--- src/rtl/spi_transfer_arbiter.sv ---
// spi_transfer_arbiter: shares one SPI master between N_REQ requesters.
// Round-robin grant, one SPI transfer per grant, response handshake,
// watchdog on a hung transfer and an idle guard time between transfers.
//
//   state       | meaning
//   ------------+--------------------------------------------------------
//   S_IDLE      | waiting for any req_valid; grants and latches MOSI word
//   S_LAUNCH    | one-cycle spi_start pulse, watchdog counter cleared
//   S_WAIT_DONE | waiting for spi_done or watchdog terminal count
//   S_RESPOND   | resp_* held until resp_ready
//   S_GUARD     | GUARD_CYCLES idle clocks before the next grant
module spi_transfer_arbiter #(
    parameter int N_REQ          = 4,
    parameter int DATA_WIDTH     = 32,
    parameter int GUARD_CYCLES   = 4,
    parameter int TIMEOUT_CYCLES = 4096
) (
    input  logic                          clock,
    input  logic                          reset,
    input  logic [N_REQ-1:0]              req_valid,
    input  logic [N_REQ*DATA_WIDTH-1:0]   req_data,
    output logic [N_REQ-1:0]              req_ready,
    output logic                          resp_valid,
    input  logic                          resp_ready,
    output logic [DATA_WIDTH-1:0]         resp_data,
    output logic [$clog2(N_REQ)-1:0]      resp_id,
    output logic                          resp_error,
    output logic                          spi_start,
    output logic [DATA_WIDTH-1:0]         spi_data_out,
    input  logic                          spi_done,
    input  logic [DATA_WIDTH-1:0]         spi_data_in,
    output logic                          busy
);

    localparam int ID_W    = $clog2(N_REQ);
    localparam int CW      = ID_W + 1;
    localparam int CNT_MAX = (GUARD_CYCLES > TIMEOUT_CYCLES) ? GUARD_CYCLES : TIMEOUT_CYCLES;
    localparam int CNT_W   = $clog2(CNT_MAX + 1);
    localparam logic [CNT_W-1:0] TO_LAST    = CNT_W'(TIMEOUT_CYCLES - 1);
    localparam logic [CNT_W-1:0] GUARD_LAST = CNT_W'((GUARD_CYCLES > 0) ? GUARD_CYCLES - 1 : 0);

    typedef enum logic [2:0] {
        S_IDLE,
        S_LAUNCH,
        S_WAIT_DONE,
        S_RESPOND,
        S_GUARD
    } state_t;

    state_t            state;
    state_t            state_next;
    logic [ID_W-1:0]   rr_ptr;
    logic [ID_W-1:0]   owner;
    logic [CNT_W-1:0]  cnt;
    logic              grant_found;
    logic [ID_W-1:0]   grant_idx;
    logic [CW-1:0]     cand;

    // Round-robin search starting just after the last granted requester.
    always_comb begin
        grant_found = 1'b0;
        grant_idx   = '0;
        cand        = '0;
        for (int k = 1; k <= N_REQ; k++) begin
            cand = {1'b0, rr_ptr} + CW'(k);
            if (cand >= CW'(N_REQ)) begin
                cand = cand - CW'(N_REQ);
            end
            if (!grant_found && req_valid[cand[ID_W-1:0]]) begin
                grant_found = 1'b1;
                grant_idx   = cand[ID_W-1:0];
            end
        end
    end

    // State register.
    always_ff @(posedge clock or negedge reset) begin
        if (!reset) begin
            state <= S_IDLE;
        end else begin
            state <= state_next;
        end
    end

    // Next-state decode plus the combinational strobes (req_ready, spi_start).
    always_comb begin
        state_next = state;
        req_ready  = '0;
        spi_start  = 1'b0;
        case (state)
            S_IDLE: begin
                if (grant_found) begin
                    // Gated by reset so every output reads 0 while reset is held.
                    req_ready[grant_idx] = reset;
                    state_next           = S_LAUNCH;
                end
            end
            S_LAUNCH: begin
                spi_start  = 1'b1;
                state_next = S_WAIT_DONE;
            end
            S_WAIT_DONE: begin
                if (spi_done || cnt == TO_LAST) begin
                    state_next = S_RESPOND;
                end
            end
            S_RESPOND: begin
                if (resp_ready) begin
                    state_next = (GUARD_CYCLES == 0) ? S_IDLE : S_GUARD;
                end
            end
            S_GUARD: begin
                if (cnt == GUARD_LAST) begin
                    state_next = S_IDLE;
                end
            end
            default: state_next = S_IDLE;
        endcase
    end

    // Datapath: grant pointer, MOSI latch, shared saturating counter, response registers.
    always_ff @(posedge clock or negedge reset) begin
        if (!reset) begin
            rr_ptr       <= ID_W'(N_REQ - 1);
            owner        <= '0;
            cnt          <= '0;
            spi_data_out <= '0;
            resp_valid   <= 1'b0;
            resp_data    <= '0;
            resp_id      <= '0;
            resp_error   <= 1'b0;
        end else begin
            case (state)
                S_IDLE: begin
                    if (grant_found) begin
                        rr_ptr       <= grant_idx;
                        owner        <= grant_idx;
                        spi_data_out <= req_data[int'(grant_idx)*DATA_WIDTH +: DATA_WIDTH];
                    end
                end
                S_LAUNCH: begin
                    cnt <= '0;
                end
                S_WAIT_DONE: begin
                    if (spi_done) begin
                        resp_data  <= spi_data_in;
                        resp_id    <= owner;
                        resp_error <= 1'b0;
                        resp_valid <= 1'b1;
                    end else if (cnt == TO_LAST) begin
                        resp_data  <= '0;
                        resp_id    <= owner;
                        resp_error <= 1'b1;
                        resp_valid <= 1'b1;
                    end else begin
                        cnt <= cnt + CNT_W'(1);
                    end
                end
                S_RESPOND: begin
                    if (resp_ready) begin
                        resp_valid <= 1'b0;
                        cnt        <= '0;
                    end
                end
                S_GUARD: begin
                    if (cnt != GUARD_LAST) begin
                        cnt <= cnt + CNT_W'(1);
                    end
                end
                default: cnt <= '0;
            endcase
        end
    end

    assign busy = (state != S_IDLE);

endmodule
--- config.mk ---
export PLATFORM = ihp-sg13g2
export DESIGN_NAME = spi_transfer_arbiter
export DESIGN_NICKNAME = d
export VERILOG_FILES = /design/src/rtl/spi_transfer_arbiter.sv
export SDC_FILE = /design/constraint.sdc
export NUM_CORES = 1
export LEC_CHECK = 0
export ABC_AREA = 1
export BUFFER_PORTS_ARGS = -buffer_cell sg13g2_buf_4
export CORE_AREA = 18 18 170 173
export CTS_BUF_LIST = sg13g2_buf_4 sg13g2_buf_8
export CTS_CLUSTER_SIZE = 6
export DETAILED_ROUTE_END_ITERATION = 10
export DIE_AREA = 0 0 188 191
export PLACE_DENSITY_LB_ADDON = 0.12
export SYNTH_ARGS = -nofsm -noshare
export SYNTH_HDL_FRONTEND = slang
export SYNTH_SLANG_ARGS = --single-unit
--- constraint.sdc ---
create_clock -name clock -period 3.7 [get_ports clock]
set_clock_uncertainty 0.05 [all_clocks]
set_input_delay 0.37 -clock clock [delete_from_list [all_inputs] [get_ports clock]]
set_output_delay 0.37 -clock clock [all_outputs]
set_load 0.02 [all_outputs]
--- ihp-sg13g2_excerpts/config.mk ---
# From ihp-sg13g2/config.mk (excerpt)
# A value set with ?= is a default, which the design's own settings replace.
export DONT_USE_CELLS += \
sg13g2_lgcp_1 \
sg13g2_sighold \
sg13g2_slgcp_1 \
sg13g2_dfrbp_2
export IO_PLACER_V ?= Metal2
export IO_PLACER_H ?= Metal3
export CORE_MARGIN ?= 17.5
export PLACE_DENSITY ?= 0.65
export MIN_ROUTING_LAYER    ?= Metal2
export MAX_ROUTING_LAYER    ?= Metal5
--- ihp-sg13g2_excerpts/tech.lef ---
# From ihp-sg13g2/lef/sg13g2_tech.lef (excerpt)
LAYER Metal1
  TYPE ROUTING ;
  DIRECTION HORIZONTAL ;
  PITCH 0.42 ;
  WIDTH 0.16 ;
END Metal1
LAYER Metal2
  TYPE ROUTING ;
  DIRECTION VERTICAL ;
  PITCH 0.48 ;
  WIDTH 0.20 ;
END Metal2
LAYER Metal3
  TYPE ROUTING ;
  DIRECTION HORIZONTAL ;
  PITCH 0.42 ;
  WIDTH 0.20 ;
END Metal3
LAYER Metal4
  TYPE ROUTING ;
  DIRECTION VERTICAL ;
  PITCH 0.48 ;
  WIDTH 0.20 ;
END Metal4
LAYER Metal5
  TYPE ROUTING ;
  DIRECTION HORIZONTAL ;
  PITCH 0.42 ;
  WIDTH 0.20 ;
END Metal5
# From ihp-sg13g2/lef/sg13g2_stdcell.lef (excerpt)
SITE CoreSite
  CLASS CORE ;
  SIZE 0.48 BY 3.78 ;
END CoreSite
--- ihp-sg13g2_excerpts/setRC.tcl ---
# From ihp-sg13g2/setRC.tcl (excerpt)
# Resistance in kohm and capacitance in pF, per um of wire. Final timing uses extracted values instead.
set_layer_rc -layer Metal2 -resistance 2.53519E-03 -capacitance 1.69121E-04
set_layer_rc -layer Metal3 -resistance 1.54329E-03 -capacitance 1.82832E-04
set_layer_rc -layer Metal4 -resistance 6.31424E-04 -capacitance 1.66454E-04
set_layer_rc -layer Metal5 -resistance 6.84051E-04 -capacitance 8.57431E-05
set_wire_rc -signal -resistance 2.07259E-03 -capacitance 1.73072E-04
set_wire_rc -clock -resistance 2.48603E-03 -capacitance 1.44812E-04
--- ihp-sg13g2_excerpts/cells.lib ---
/* Excerpt of the cell library that the flow read, with its values unchanged. It holds, for a
   selection of cell families, the type with the most total area after synthesis (run 1). Some cells
   of the worst setup path after layout (run 1) are included. Delay tables are given for some arcs
   of that path. Other cells, attributes and tables are omitted. */
/* ihp-sg13g2/lib/sg13g2_stdcell_typ_1p20V_25C.lib */
library (sg13g2_stdcell_typ_1p20V_25C) {
  delay_model : table_lookup;
  capacitive_load_unit (1,pf);
  leakage_power_unit : "1pW";
  time_unit : "1ns";
  voltage_unit : "1V";
  input_threshold_pct_fall : 50;
  input_threshold_pct_rise : 50;
  nom_temperature : 25;
  nom_voltage : 1.2;
  output_threshold_pct_fall : 50;
  output_threshold_pct_rise : 50;
  slew_lower_threshold_pct_fall : 20;
  slew_lower_threshold_pct_rise : 20;
  slew_upper_threshold_pct_fall : 80;
  slew_upper_threshold_pct_rise : 80;
  operating_conditions (sg13g2_stdcell_typ_1p20V_25C) {
    process : 1;
    temperature : 25;
    voltage : 1.2;
  }
  lu_table_template (TIMING_DELAY_7x7ds1) {
    variable_1 : input_net_transition;
    variable_2 : total_output_net_capacitance;
  }
  cell (sg13g2_a21o_1) {
    area : 12.7008;
    cell_leakage_power : 158.296;
    pin (X) {
      direction : "output";
      function : "((A1*A2)+B1)";
    }
    pin (A1) {
      direction : "input";
      capacitance : 0.00271758;
    }
    pin (A2) {
      direction : "input";
      capacitance : 0.00280734;
    }
    pin (B1) {
      direction : "input";
      capacitance : 0.00263163;
    }
  }
  cell (sg13g2_dfrbpq_1) {
    area : 48.9888;
    cell_leakage_power : 510.516;
    pin (Q) {
      direction : "output";
      function : "IQ";
    }
    pin (CLK) {
      direction : "input";
      capacitance : 0.00276968;
    }
    pin (D) {
      direction : "input";
      capacitance : 0.00141962;
    }
    pin (RESET_B) {
      direction : "input";
      capacitance : 0.00508666;
    }
    ff (IQ,IQN) {
      clear : "RESET_B'";
      clocked_on : "CLK";
      next_state : "D";
    }
  }
  cell (sg13g2_inv_1) {
    area : 5.4432;
    pin (Y) {
      direction : "output";
      function : "!(A)";
      timing () {
        related_pin : "A";
        timing_sense : negative_unate;
        timing_type : combinational;
        cell_fall (TIMING_DELAY_7x7ds1) {
          index_1 ("0.0186, 0.0966, 0.174, 0.3294, 0.6408, 1.263, 2.5074");
          index_2 ("0.001, 0.0234, 0.039, 0.0648, 0.108, 0.18, 0.3");
          values ( \
            "0.0198838, 0.0721482, 0.106608, 0.163526, 0.258838, 0.417664, 0.68239", \
            "0.0396842, 0.11785, 0.155482, 0.21366, 0.309006, 0.467732, 0.732414", \
            "0.0504068, 0.151895, 0.196172, 0.259858, 0.357974, 0.517016, 0.781368", \
            "0.0639681, 0.20284, 0.259958, 0.33725, 0.447722, 0.613551, 0.87889", \
            "0.0825663, 0.278092, 0.355484, 0.457674, 0.59548, 0.788178, 1.07181", \
            "0.10692, 0.382434, 0.493138, 0.633677, 0.820791, 1.06594, 1.40599", \
            "0.138582, 0.518518, 0.678865, 0.883179, 1.1421, 1.4823, 1.92415" \
          );
        }
      }
    }
    pin (A) {
      direction : "input";
      capacitance : 0.00286745;
    }
  }
  cell (sg13g2_nand2_1) {
    area : 7.2576;
    cell_leakage_power : 81.2456;
    pin (Y) {
      direction : "output";
      function : "!(A*B)";
      timing () {
        related_pin : "A";
        timing_sense : negative_unate;
        timing_type : combinational;
        cell_fall (TIMING_DELAY_7x7ds1) {
          index_1 ("0.0186, 0.0966, 0.174, 0.3294, 0.6408, 1.263, 2.5074");
          index_2 ("0.001, 0.0234, 0.039, 0.0648, 0.108, 0.18, 0.3");
          values ( \
            "0.0301493, 0.124142, 0.187883, 0.29313, 0.469409, 0.762919, 1.25192", \
            "0.0529312, 0.165599, 0.230177, 0.335584, 0.511926, 0.805905, 1.2946", \
            "0.0657727, 0.201198, 0.27019, 0.377409, 0.55381, 0.84744, 1.33675", \
            "0.083334, 0.257155, 0.338092, 0.455491, 0.636576, 0.930417, 1.41947", \
            "0.108238, 0.339725, 0.442995, 0.58445, 0.789091, 1.09727, 1.58804", \
            "0.142924, 0.458353, 0.594399, 0.778627, 1.03151, 1.38982, 1.91688", \
            "0.191579, 0.617376, 0.80621, 1.05328, 1.38733, 1.84044, 2.47157" \
          );
        }
      }
    }
    pin (A) {
      direction : "input";
      capacitance : 0.00288593;
    }
    pin (B) {
      direction : "input";
      capacitance : 0.00297812;
    }
  }
  cell (sg13g2_nor2_1) {
    area : 7.2576;
    cell_leakage_power : 82.9235;
    pin (Y) {
      direction : "output";
      function : "!(A+B)";
      timing () {
        related_pin : "B";
        timing_sense : negative_unate;
        timing_type : combinational;
        cell_rise (TIMING_DELAY_7x7ds1) {
          index_1 ("0.0186, 0.0966, 0.174, 0.3294, 0.6408, 1.263, 2.5074");
          index_2 ("0.001, 0.0234, 0.039, 0.0648, 0.108, 0.18, 0.3");
          values ( \
            "0.0354437, 0.167884, 0.257977, 0.406183, 0.654438, 1.06774, 1.75696", \
            "0.0583183, 0.203188, 0.293381, 0.442158, 0.690831, 1.10461, 1.79402", \
            "0.0706742, 0.236449, 0.327929, 0.476635, 0.725244, 1.14, 1.82824", \
            "0.0875366, 0.294866, 0.395804, 0.54924, 0.798443, 1.21217, 1.90141", \
            "0.110238, 0.382659, 0.507416, 0.682432, 0.944948, 1.36212, 2.05097", \
            "0.139966, 0.503209, 0.664244, 0.885028, 1.19355, 1.64636, 2.34522", \
            "0.178398, 0.659607, 0.878351, 1.16965, 1.5666, 2.11326, 2.89652" \
          );
        }
      }
    }
    pin (A) {
      direction : "input";
      capacitance : 0.00304068;
    }
    pin (B) {
      direction : "input";
      capacitance : 0.00291906;
    }
  }
}
Use of the excerpt's cells after synthesis (run 1)
{ "synth_cells_by_type": {"columns": ["cell", "count", "area_um2"], "rows": [
  ["dfrbpq_1", 88, 4311.0],
  ["nand2_1", 106, 769.3],
  ["nor2_1", 97, 704.0],
  ["a21o_1", 35, 444.5],
  ["inv_1", 32, 174.2],
  ["other types (19)", 278, 2612.7],
  ["all cells", 636, 9015.8]
]} }

Cell delays on the worst setup path of the routed design (run 1)
Extracted parasitics: loads include the wires, and delays are computed at the effective capacitance, not at the whole load.
{ "layout_path_start": {"path_type": "flip-flop to flip-flop", "launch_clk_at_ns": 0.2232} }
{ "layout_path_arcs": {"columns": ["cell", "pins", "edge_in_out", "wire_delay_in_ns", "input_transition_ns", "fanout", "output_load_pF", "arc_delay_ns"], "rows": [
  ["dfrbpq_1", "CLK to Q", "rise to rise", 0.0000, 0.0300, 3, 0.0163, 0.2062],
  ["buf_1", "A to X", "rise to rise", 0.0002, 0.0742, 8, 0.0318, 0.1627],
  ["a21oi_1", "A1 to Y", "rise to fall", 0.0005, 0.1354, 2, 0.0120, 0.1354],
  ["nor2_1", "A to Y", "fall to rise", 0.0002, 0.1022, 3, 0.0128, 0.1398],
  ["inv_1", "A to Y", "rise to fall", 0.0002, 0.1274, 2, 0.0094, 0.0766],
  ["nor2_1", "B to Y", "fall to rise", 0.0001, 0.0541, 1, 0.0051, 0.0708],
  ["nand2_1", "B to Y", "rise to fall", 0.0001, 0.0641, 1, 0.0049, 0.0668],
  ["nand3_1", "A to Y", "fall to rise", 0.0001, 0.0432, 1, 0.0052, 0.0461],
  ["nand2_1", "A to Y", "rise to fall", 0.0001, 0.0469, 5, 0.0218, 0.1319],
  ["buf_1", "A to X", "fall to fall", 0.0003, 0.1351, 7, 0.0315, 0.1707],
  ["nor2_2", "B to Y", "fall to rise", 0.0005, 0.1041, 7, 0.0292, 0.1532],
  ["buf_1", "A to X", "rise to rise", 0.0006, 0.1404, 6, 0.0242, 0.1635],
  ["buf_1", "A to X", "rise to rise", 0.0003, 0.1054, 7, 0.0269, 0.1612],
  ["buf_1", "A to X", "rise to rise", 0.0003, 0.1158, 8, 0.0403, 0.2012],
  ["nand2_1", "A to Y", "rise to fall", 0.0007, 0.1695, 1, 0.0050, 0.0890],
  ["nand3_1", "A to Y", "fall to rise", 0.0000, 0.0646, 1, 0.0065, 0.0579],
  ["nor2b_1", "A to Y", "rise to fall", 0.0001, 0.0555, 1, 0.0049, 0.0430],
  ["nor2_1", "B to Y", "fall to rise", 0.0000, 0.0297, 1, 0.0047, 0.0606]
]} }
{ "layout_capture": {"arrival_time_ns": 2.3641, "required_time_ns": 3.7547, "path_slack_ns": 1.3906} }

==> impl_metrics.toml, run 1 <==
[worst_setup_path]
start_kind = "flop"
worst_path_most_repeated_cell = "buf_1"
slowest_stage = "dfrbpq_1"
r2r_slack_ns = 1.39
worstPathRequired_ns = 3.75
slowest_delay_ns = 0.21
crit_chain = "buf_1, a21oi_1, nor2_1, inv_1, nor2_1, nand2_1, nand3_1, nand2_1, buf_1, nor2_2, buf_1, buf_1, buf_1, nand2_1, nand3_1, nor2b_1, nor2_1"
end_kind = "flop"
critPathBufInv = 6
r2r.worst_path.cells = 17
r2r_end = "spi_data_out[8]$_DFFE_PN0P_"
reg2reg_from = "rr_ptr[0]$_DFFE_PN1P_"
cp_num_cells = 17
worstSetupPathType = "reg2reg"
crit_family = "buffers and inverters"
path_max_fanout = 8
worstPathArrival_ns = 2.36

[final_layout]
final_cell_mix = "buf_4 (241), nand2_1 (106), nor2_1 (97), dfrbpq_1 (88), nand3_1 (80)"
layout_commonest_cell = "buf_4"
final_net_count = 1090
n_antenna_cell = 0
drive_above_1_share_pct = 30.0
fin_util_pct = 57.0
syn2layout_area_growth_pct = 44.9

[sta]
fin_crit_sh_pct = 62.4
tns_ns = 0
grt_setup_unrepaired = "no"
finalSetupViolCount = 0
fmax_ghz = 0.433
hold_violations = 0
worst_pin_slew_ns = 0.440
post-route-min-period_ns = 2.31
relSlewSlack_pct = 82.4
slew_viol_final = 0
drv_fanout = 1

[detailed_routing]
num_vias = 5124
ant_nets = 0
drt_iter0_drc = 231
totalWireLength_mm = 25.2
route.detailed.drc = 0
avgViaCountPerCell = 5.52
wire_per_inst_um = 27.1
first_pass_iters = 6

[clock_network]
clkSinkCount = 88
clk_pin_slew_ns = 0.03
clk_path_buf_depth = 2
clock_latency_ns = 0.23
cts_buffers = 17
cts_setup_buffers = 0
htreeDepth = 4
cts_hold_buf = 0
postCtsResizedCells = 0
cts_root_buffer = "buf_8"
cts_tree = "built"

[hold_path]
worstHoldStart = "owner[1]$_DFFE_PN0P_"
hold_path_end = "resp_id[1]$_DFFE_PN0P_"
hold_class = "reg2reg"
whs_path_depth = 2

[run_status]
status = "finished with violations"
violations = "max-fanout violations"

[logic_synthesis]
synth-main-ff-cell = "dfrbpq_1"
ys_types = 24
yosys_warnings = 1
netlist_area_um2 = 9020
ys_ff_latch = 88
seq_area_frac_synth_pct = 47.8
synth_cells = 636
synth_area_leader_cell = "dfrbpq_1"
synthTopCellsByArea = "dfrbpq_1 (48%), nand2_1 (8.5%), nand3_1 (8.0%), nor2_1 (7.8%), a21o_1 (4.9%)"
synth_top_area_share_pct = 47.8
synth_nets = 804
syn_area_per_cell_um2 = 14.2

[global_routing]
grt_max_degree = 17
grt_use_total_pct = 9.39
grt_pass1_wl_mm = 38.5
overflow = 0
antenna_found_initial = 0
grt_pass1_vias = 5496

[floorplanning]
floorplan.initialDensity_pct = 39.3
nWellTaps = 0
io_pins = 242
design.core.area_um2 = 22900
die_h_um = 191
die-area_um2 = 35900
rows = 40
fp.dieW_um = 188

[power]
ir_drop_mv = 9.74
power_density_nw_per_um2 = 398
leakage_nw = 713

[place]
dp_hpwl_mm = 21.2
io_buffers = 241
place_congestion = 0.620

[flow_run]
maxCapViolCount = 0
synthesized netlist by cell type, types with 8 or more instances:
cell type,number
o21ai_1,8
nor3_1,14
nand2_2,13
a21oi_1,41
and2_1,32
inv_1,32
buf_2,8
buf_1,20
nor2b_1,36
dfrbpq_1,88
nand3_1,80
a21o_1,35
nand2_1,106
nor2_1,97
through the flow:
| stage | hold WS, ns | power, W | instances | setup slack (ns) | area, um2 |
|---|---|---|---|---|---|
| 6_report | 0.251 | 0.00520 | 928 | 1.39 | 13100 |
| 4_1_cts | 0.247 | 0.00524 | 928 | 1.40 | 13100 |
| 3_5_place_dp | 0.242 | 0.00464 | 903 | 1.33 | 12600 |
| 3_3_place_gp | 0.238 | 0.00457 | 903 | 1.52 | 12600 |
| 2_1_floorplan | 0.226 | 0.00361 | 636 | 1.89 | 9020 |
| 5_1_grt | 0.271 | 0.00556 | 928 | 1.14 | 13100 |
tightest hold or removal path, stage by stage, from the launching register on:
cell and delay [ns]:
dfrbpq_1 0.18, inv_1 0.03, o21ai_1 0.05
layout make-up:
class	count	area, um2
clock buffers	17	401
clock inverters	8	43.5
fillers	1273	9870
inverters	33	181
multi-input cells	479	4180
flip-flops and latches	88	4310
repair buffers	303	3950
logic make-up (layout without fill, tap and decap cells):
logic type,after synthesis,in the layout,synth area share [%]
flip-flops,88,88,47.8
AO/OA/AOI/OAI,84,84,9.86
AND/OR/NAND/NOR,392,392,36.0
buffers and inverters,69,361,5.82
XOR/XNOR,3,3,0.483
power by group:
part	switching (W)	internal, W
registers	0.000151	0.00187
clock network	0.000247	0.000341
logic	0.00150	0.00109
total	0.00190	0.00330
per-layer routing:
| layer | vias up | wire [um] | track usage, % | part of all wire [%] |
|---|---|---|---|---|
| Metal3 | 85 | 12100 | 15.8 | 48 |
| Metal5 | - | 0 | 0 | 0 |
| Metal2 | 2326 | 12800 | 22.6 | 51 |
| Metal4 | 0 | 249 | 0 | 0.99 |
| Metal1 | 2713 | - | - | - |
registers in the layout (all words and copies together), names as in the netlist:
register and count:
cnt 13, resp_data 32, state 3, owner 2
resp_id 2, rr_ptr 2, resp_valid 1, spi_data_out 32
resp_error 1
worst max-delay path by stage:
stage,start,end,slack (ns)
4_1_cts,rr_ptr[0]$_DFFE_PN1P_,spi_data_out[8]$_DFFE_PN0P_,1.40
3_5_place_dp,req_valid[1],spi_data_out[8]$_DFFE_PN0P_,1.33
6_report,rr_ptr[0]$_DFFE_PN1P_,spi_data_out[8]$_DFFE_PN0P_,1.39
2_1_floorplan,req_valid[3],req_ready[0],1.89
3_3_place_gp,req_valid[3],spi_data_out[5]$_DFFE_PN0P_,1.52
5_1_grt,rr_ptr[0]$_DFFE_PN1P_,spi_data_out[8]$_DFFE_PN0P_,1.14
Note: power is estimated with default switching activity, not from simulation.
==> inputs of run 2 (changes only) <==
clock period = 2 ns   (was 3.7 ns; I/O delays follow)
==> impl_metrics.toml, run 2 (synthesis results as in run 1) <==
[sta]
fmax_ghz = 0.523
relSlewSlack_pct = 76.9
fin_crit_sh_pct = 95.6
worst_pin_slew_ns = 0.579
drv_fanout = 1
post-route-min-period_ns = 1.91
tns_ns = 0
postLayoutSetupSlackWorst_ns = 0.0890
hold_violations = 0
fin_hold_ws_ns = 0.145
slew_viol_final = 0
finalSetupViolCount = 0

[power]
p_clk_share_pct = 10.8
switchingPower_w = 0.00364
cellInternalPower_w = 0.00638
p_comb_share_pct = 51.8
sw_frac_of_total_pct = 36.3
pwr-share-seq_pct = 37.4
power_density_nw_per_um2 = 750
leakage_nw = 700
ir_drop_mv = 15.3

[clock_network]
cts_root_buffer = "buf_8"
htreeDepth = 4
clk_path_buf_depth = 2
clk_pin_slew_ns = 0.03
cts_hold_buf = 0
clock_latency_ns = 0.23
clkSinkCount = 88
cts_buffers = 17
cts_tree = "built"

[detailed_routing]
drt_iter0_drc = 226
wl_metal3_mm = 12.4
first_pass_iters = 4
avgViaCountPerCell = 5.41
totalWireLength_mm = 26.0
routed.top_layer = "Metal4"
route.metal4.wl_um = 225
route.detailed.drc = 0
num_vias = 5176
metal2_length_mm = 13.4
wire_per_inst_um = 27.2
ant_nets = 0

[final_layout]
layout_commonest_cell = "buf_4"
final_cell_mix = "buf_4 (242), nand2_1 (105), nor2_1 (97), dfrbpq_1 (87), nand3_1 (80)"
reg_top3 = "resp_data: 32 flops, spi_data_out: 32 flops, cnt: 13 flops"
n_antenna_cell = 0
final_net_count = 1119
drive_above_1_share_pct = 31.1
fin_util_pct = 58.3
syn2layout_area_growth_pct = 48.3
stdcell_count = 957

[floorplanning]
die-area_um2 = 35900
floorplan.initialDensity_pct = 39.3
fp.dieW_um = 188
die_h_um = 191
design.core.area_um2 = 22900
nWellTaps = 0
rows = 40
io_pins = 242

[worst_setup_path]
r2r_slack_ns = 0.12
worstPathArrival_ns = 1.66
reg2reg_from = "rr_ptr[0]$_DFFE_PN1P_"
path_max_fanout = 5
worstSetupPathType = "reg2out"
worstPathRequired_ns = 1.75
r2r.worst_path.cells = 15
end_kind = "primary output"
r2r_end = "spi_data_out[1]$_DFFE_PN0P_"
start_kind = "flop"

[run_status]
status = "finished with violations"
violations = "max-fanout violations"

[place]
dp_hpwl_mm = 21.8
numPlacedInstances = 918
place_ws_ns = 0.00681
io_buffers = 241
place_congestion = 0.632

[global_routing]
overflow = 0
grt_pass1_wl_mm = 39.1
grt_max_degree = 17
antenna_found_initial = 0
grt_pass1_vias = 5636
grt_use_total_pct = 9.63

[hold_path]
hold_class = "in2reg"
whs_path_depth = 3
hold_path_end = "resp_data[15]$_DFFE_PN0P_"
worstHoldStart = "spi_data_in[15]"

[flow_run]
maxCapViolCount = 0
[run 2: timing repair]
| item | in CTS | in global routing |
|---|---|---|
| gates resized for setup | 3 | 13 |
| setup endpoints to repair | 10 | 76 |
| setup buffers | 1 | 13 |
| pin swaps | 1 | 5 |
[run 2: stage by stage]
step                area (um2)  total power [W]
finish                   13400           0.0100
global route             13400           0.0107
CTS                      13200          0.00989
detailed placement       12700          0.00878
global placement         12700          0.00863
floorplan                 9020          0.00668
[run 2: power by group through the flow]
stage	clock [W]	sequential, W	combinational, W
after floorplan	0	0.00404	0.00264
after global placement	0	0.00375	0.00487
after detailed placement	0	0.00377	0.00501
after CTS	0.00111	0.00376	0.00503
after global routing	0.00117	0.00381	0.00574
final	0.00109	0.00374	0.00520
[run 2: worst max-delay path, cell delays in order, from the launching register on]
cell and delay (ns):
dfrbpq_2 0.20, buf_1 0.08, o21ai_1 0.18, nand2_1 0.12
o21ai_1 0.08, inv_1 0.07, nand2_1 0.05, nand3_1 0.10
nand2_2 0.08, inv_1 0.06, nor2_2 0.07, buf_2 0.10
and3_1 0.12, buf_4 0.10
[run 2: worst max-delay path by stage]
stage / start / to / slack (ns)
6_report: rr_ptr[0]$_DFFE_PN1P_ / req_ready[0] / 0.09
5_1_grt: rr_ptr[0]$_DFFE_PN1P_ / req_ready[0] / -0.04
4_1_cts: rr_ptr[0]$_DFFE_PN1P_ / spi_data_out[8]$_DFFE_PN0P_ / 0.01
3_5_place_dp: rr_ptr[0]$_DFFE_PN1P_ / spi_data_out[8]$_DFFE_PN0P_ / 0.007
3_3_place_gp: cnt[0]$_DFFE_PN0P_ / resp_data[16]$_DFFE_PN0P_ / 0.14
2_1_floorplan: cnt[2]$_DFFE_PN0P_ / cnt[10]$_DFFE_PN0P_ / 0.47
[run 2: metal layers]
metal / GRT usage (%) / vias to the layer above
Metal5: 0 / -
Metal4: 0.0754 / 0
Metal3: 16.4 / 39
Metal2: 22.8 / 2353
Metal1: - / 2784
[run 2: area by class of cell]
cell class | count | area, um2
clock buffer | 17 | 401
clock inverter | 8 | 43.5
fill | 1261 | 9560
inverter | 33 | 181
multi-input combinational | 479 | 4200
sequential | 88 | 4310
timing repair buffer | 332 | 4240
==> inputs of run 3 (changes only) <==
CORE_AREA = 18 18 161 164   (was 18 18 170 173)
DIE_AREA = 0 0 179 182   (was 0 0 188 191)
==> impl_metrics.toml, run 3 (synthesis results as in run 1) <==
[detailed_routing]
route.metal4.wl_um = 477
metal2_length_mm = 12.7
totalWireLength_mm = 24.7
num_vias = 5219
ant_nets = 0
routed.top_layer = "Metal4"
drt_iter0_drc = 407
avgViaCountPerCell = 5.49
wire_per_inst_um = 26.0
first_pass_iters = 4
route.detailed.drc = 0
wl_metal3_mm = 11.6

[worst_setup_path]
reg2reg_from = "cnt[0]$_DFFE_PN0P_"
slowest_stage = "dfrbpq_2"
r2r_end = "resp_data[14]$_DFFE_PN0P_"
crit_chain = "buf_8, o21ai_1, inv_1, o21ai_1, inv_1, nand2_1, nand3_1, nand2_2, inv_1, nor2_2, buf_8, and3_1, buf_4"
worst_path_most_repeated_cell = "inv_1"
crit_family = "buffers and inverters"
end_kind = "primary output"
worstSetupPathType = "reg2out"
slowest_delay_ns = 0.20
worstPathArrival_ns = 1.62
r2r.worst_path.cells = 12
path_max_fanout = 8
r2r_slack_ns = 0.13
start_kind = "flop"
critPathBufInv = 6
worstPathRequired_ns = 1.75

[power]
power_density_nw_per_um2 = 744
sw_frac_of_total_pct = 36.3
total_power_w = 0.00992
p_clk_share_pct = 10.9
pwr-share-seq_pct = 37.8
cellInternalPower_w = 0.00632
switchingPower_w = 0.00360
ir_drop_mv = 22.4
leakage_nw = 562
p_comb_share_pct = 51.3

[floorplanning]
nWellTaps = 0
floorplan.initialDensity_pct = 44.0
design.core.area_um2 = 20500
rows = 38
die-area_um2 = 32600
die_h_um = 182
io_pins = 242
fp.dieW_um = 179

[run_status]
violations = "max-fanout violations"
status = "finished with violations"

[sta]
post-route-min-period_ns = 1.87
finalSetupViolCount = 0
drv_fanout = 1
fin_crit_sh_pct = 93.7
postLayoutSetupSlackWorst_ns = 0.127
worst_pin_slew_ns = 0.328
relSlewSlack_pct = 86.9
fmax_ghz = 0.534
slew_viol_final = 0
hold_violations = 0

[clock_network]
cts_root_buffer = "buf_8"
clk_pin_slew_ns = 0.03
clkSinkCount = 88
cts_hold_buf = 0
cts_buffers = 17
clk_path_buf_depth = 2
htreeDepth = 4
cts_tree = "built"
clock_latency_ns = 0.23

[global_routing]
antenna_found_initial = 0
overflow = 0
grt_pass1_wl_mm = 37.5
grt_pass1_vias = 5467
grt_max_degree = 17
grt_use_total_pct = 10.2

[final_layout]
final_cell_mix = "buf_4 (244), nand2_1 (104), nor2_1 (97), dfrbpq_1 (87), nand3_1 (80)"
multiInputGateArea_um2 = 4190
layout_commonest_cell = "buf_4"
nFillCells = 1000
ff_latch_area_um2 = 4310
final_net_count = 1113
drive_above_1_share_pct = 31.7
syn2layout_area_growth_pct = 47.8
n_antenna_cell = 0
reg_top3 = "resp_data: 32 flops, spi_data_out: 32 flops, cnt: 13 flops"

[place]
place_ws_ns = 0.0927
dp_hpwl_mm = 20.8
io_buffers = 241
place_congestion = 0.621

[hold_path]
hold_class = "in2async"

[flow_run]
maxCapViolCount = 0
[run 3: per-stage QoR]
stage	util, %	std cells	area, um2	setup TNS (ns)	hold WS, ns
6_report	65.1	951	13300	0	0.147
5_1_grt	65.1	951	13300	-0.126	0.124
4_1_cts	64.6	941	13200	0	0.131
3_5_place_dp	62.3	914	12800	0	0.241
3_3_place_gp	62.3	914	12800	0	0.234
2_1_floorplan	-	636	9020	0	0.226
[run 3: final cells by class]
type | count | share of cell area, %
timing repair buffer | 326 | 31.5
inverter | 33 | 1.36
clock buffer | 17 | 3.01
multi-input combinational | 479 | 31.5
sequential | 88 | 32.4
clock inverter | 8 | 0.327
[run 3: worst max-delay path by stage]
| stage | slack, ns | startpoint | endpoint | depth (start not counted) |
|---|---|---|---|---|
| 2_1_floorplan | 0.47 | cnt[2]$_DFFE_PN0P_ | cnt[10]$_DFFE_PN0P_ | 12 |
| 3_3_place_gp | 0.23 | rr_ptr[0]$_DFFE_PN1P_ | spi_data_out[6]$_DFFE_PN0P_ | 15 |
| 3_5_place_dp | 0.09 | rr_ptr[0]$_DFFE_PN1P_ | spi_data_out[28]$_DFFE_PN0P_ | 16 |
| 4_1_cts | 0.04 | rr_ptr[0]$_DFFE_PN1P_ | req_ready[0] | 13 |
| 5_1_grt | -0.04 | rr_ptr[1]$_DFFE_PN1P_ | spi_data_out[14]$_DFFE_PN0P_ | 15 |
| 6_report | 0.13 | rr_ptr[0]$_DFFE_PN1P_ | req_ready[0] | 13 |
[run 3: power groups by stage]
stage / clock (W) / combinational [W] / sequential [W]
2_1_floorplan: 0 / 0.00264 / 0.00404
3_3_place_gp: 0 / 0.00485 / 0.00375
3_5_place_dp: 0 / 0.00496 / 0.00377
4_1_cts: 0.00110 / 0.00499 / 0.00375
5_1_grt: 0.00118 / 0.00558 / 0.00381
6_report: 0.00108 / 0.00509 / 0.00375
[run 3: what timing repair did]
item | CTS | global route
pin swaps | 2 | 7
resized for setup | 2 | 6
endpoints found under the setup margin | 2 | 72
setup buffers | 2 | 10
[run 3: per-layer routing]
metal	global-route usage [%]	up-vias
Metal5	0	-
Metal4	0	0
Metal3	17.0	108
Metal2	24.2	2347
Metal1	-	2764
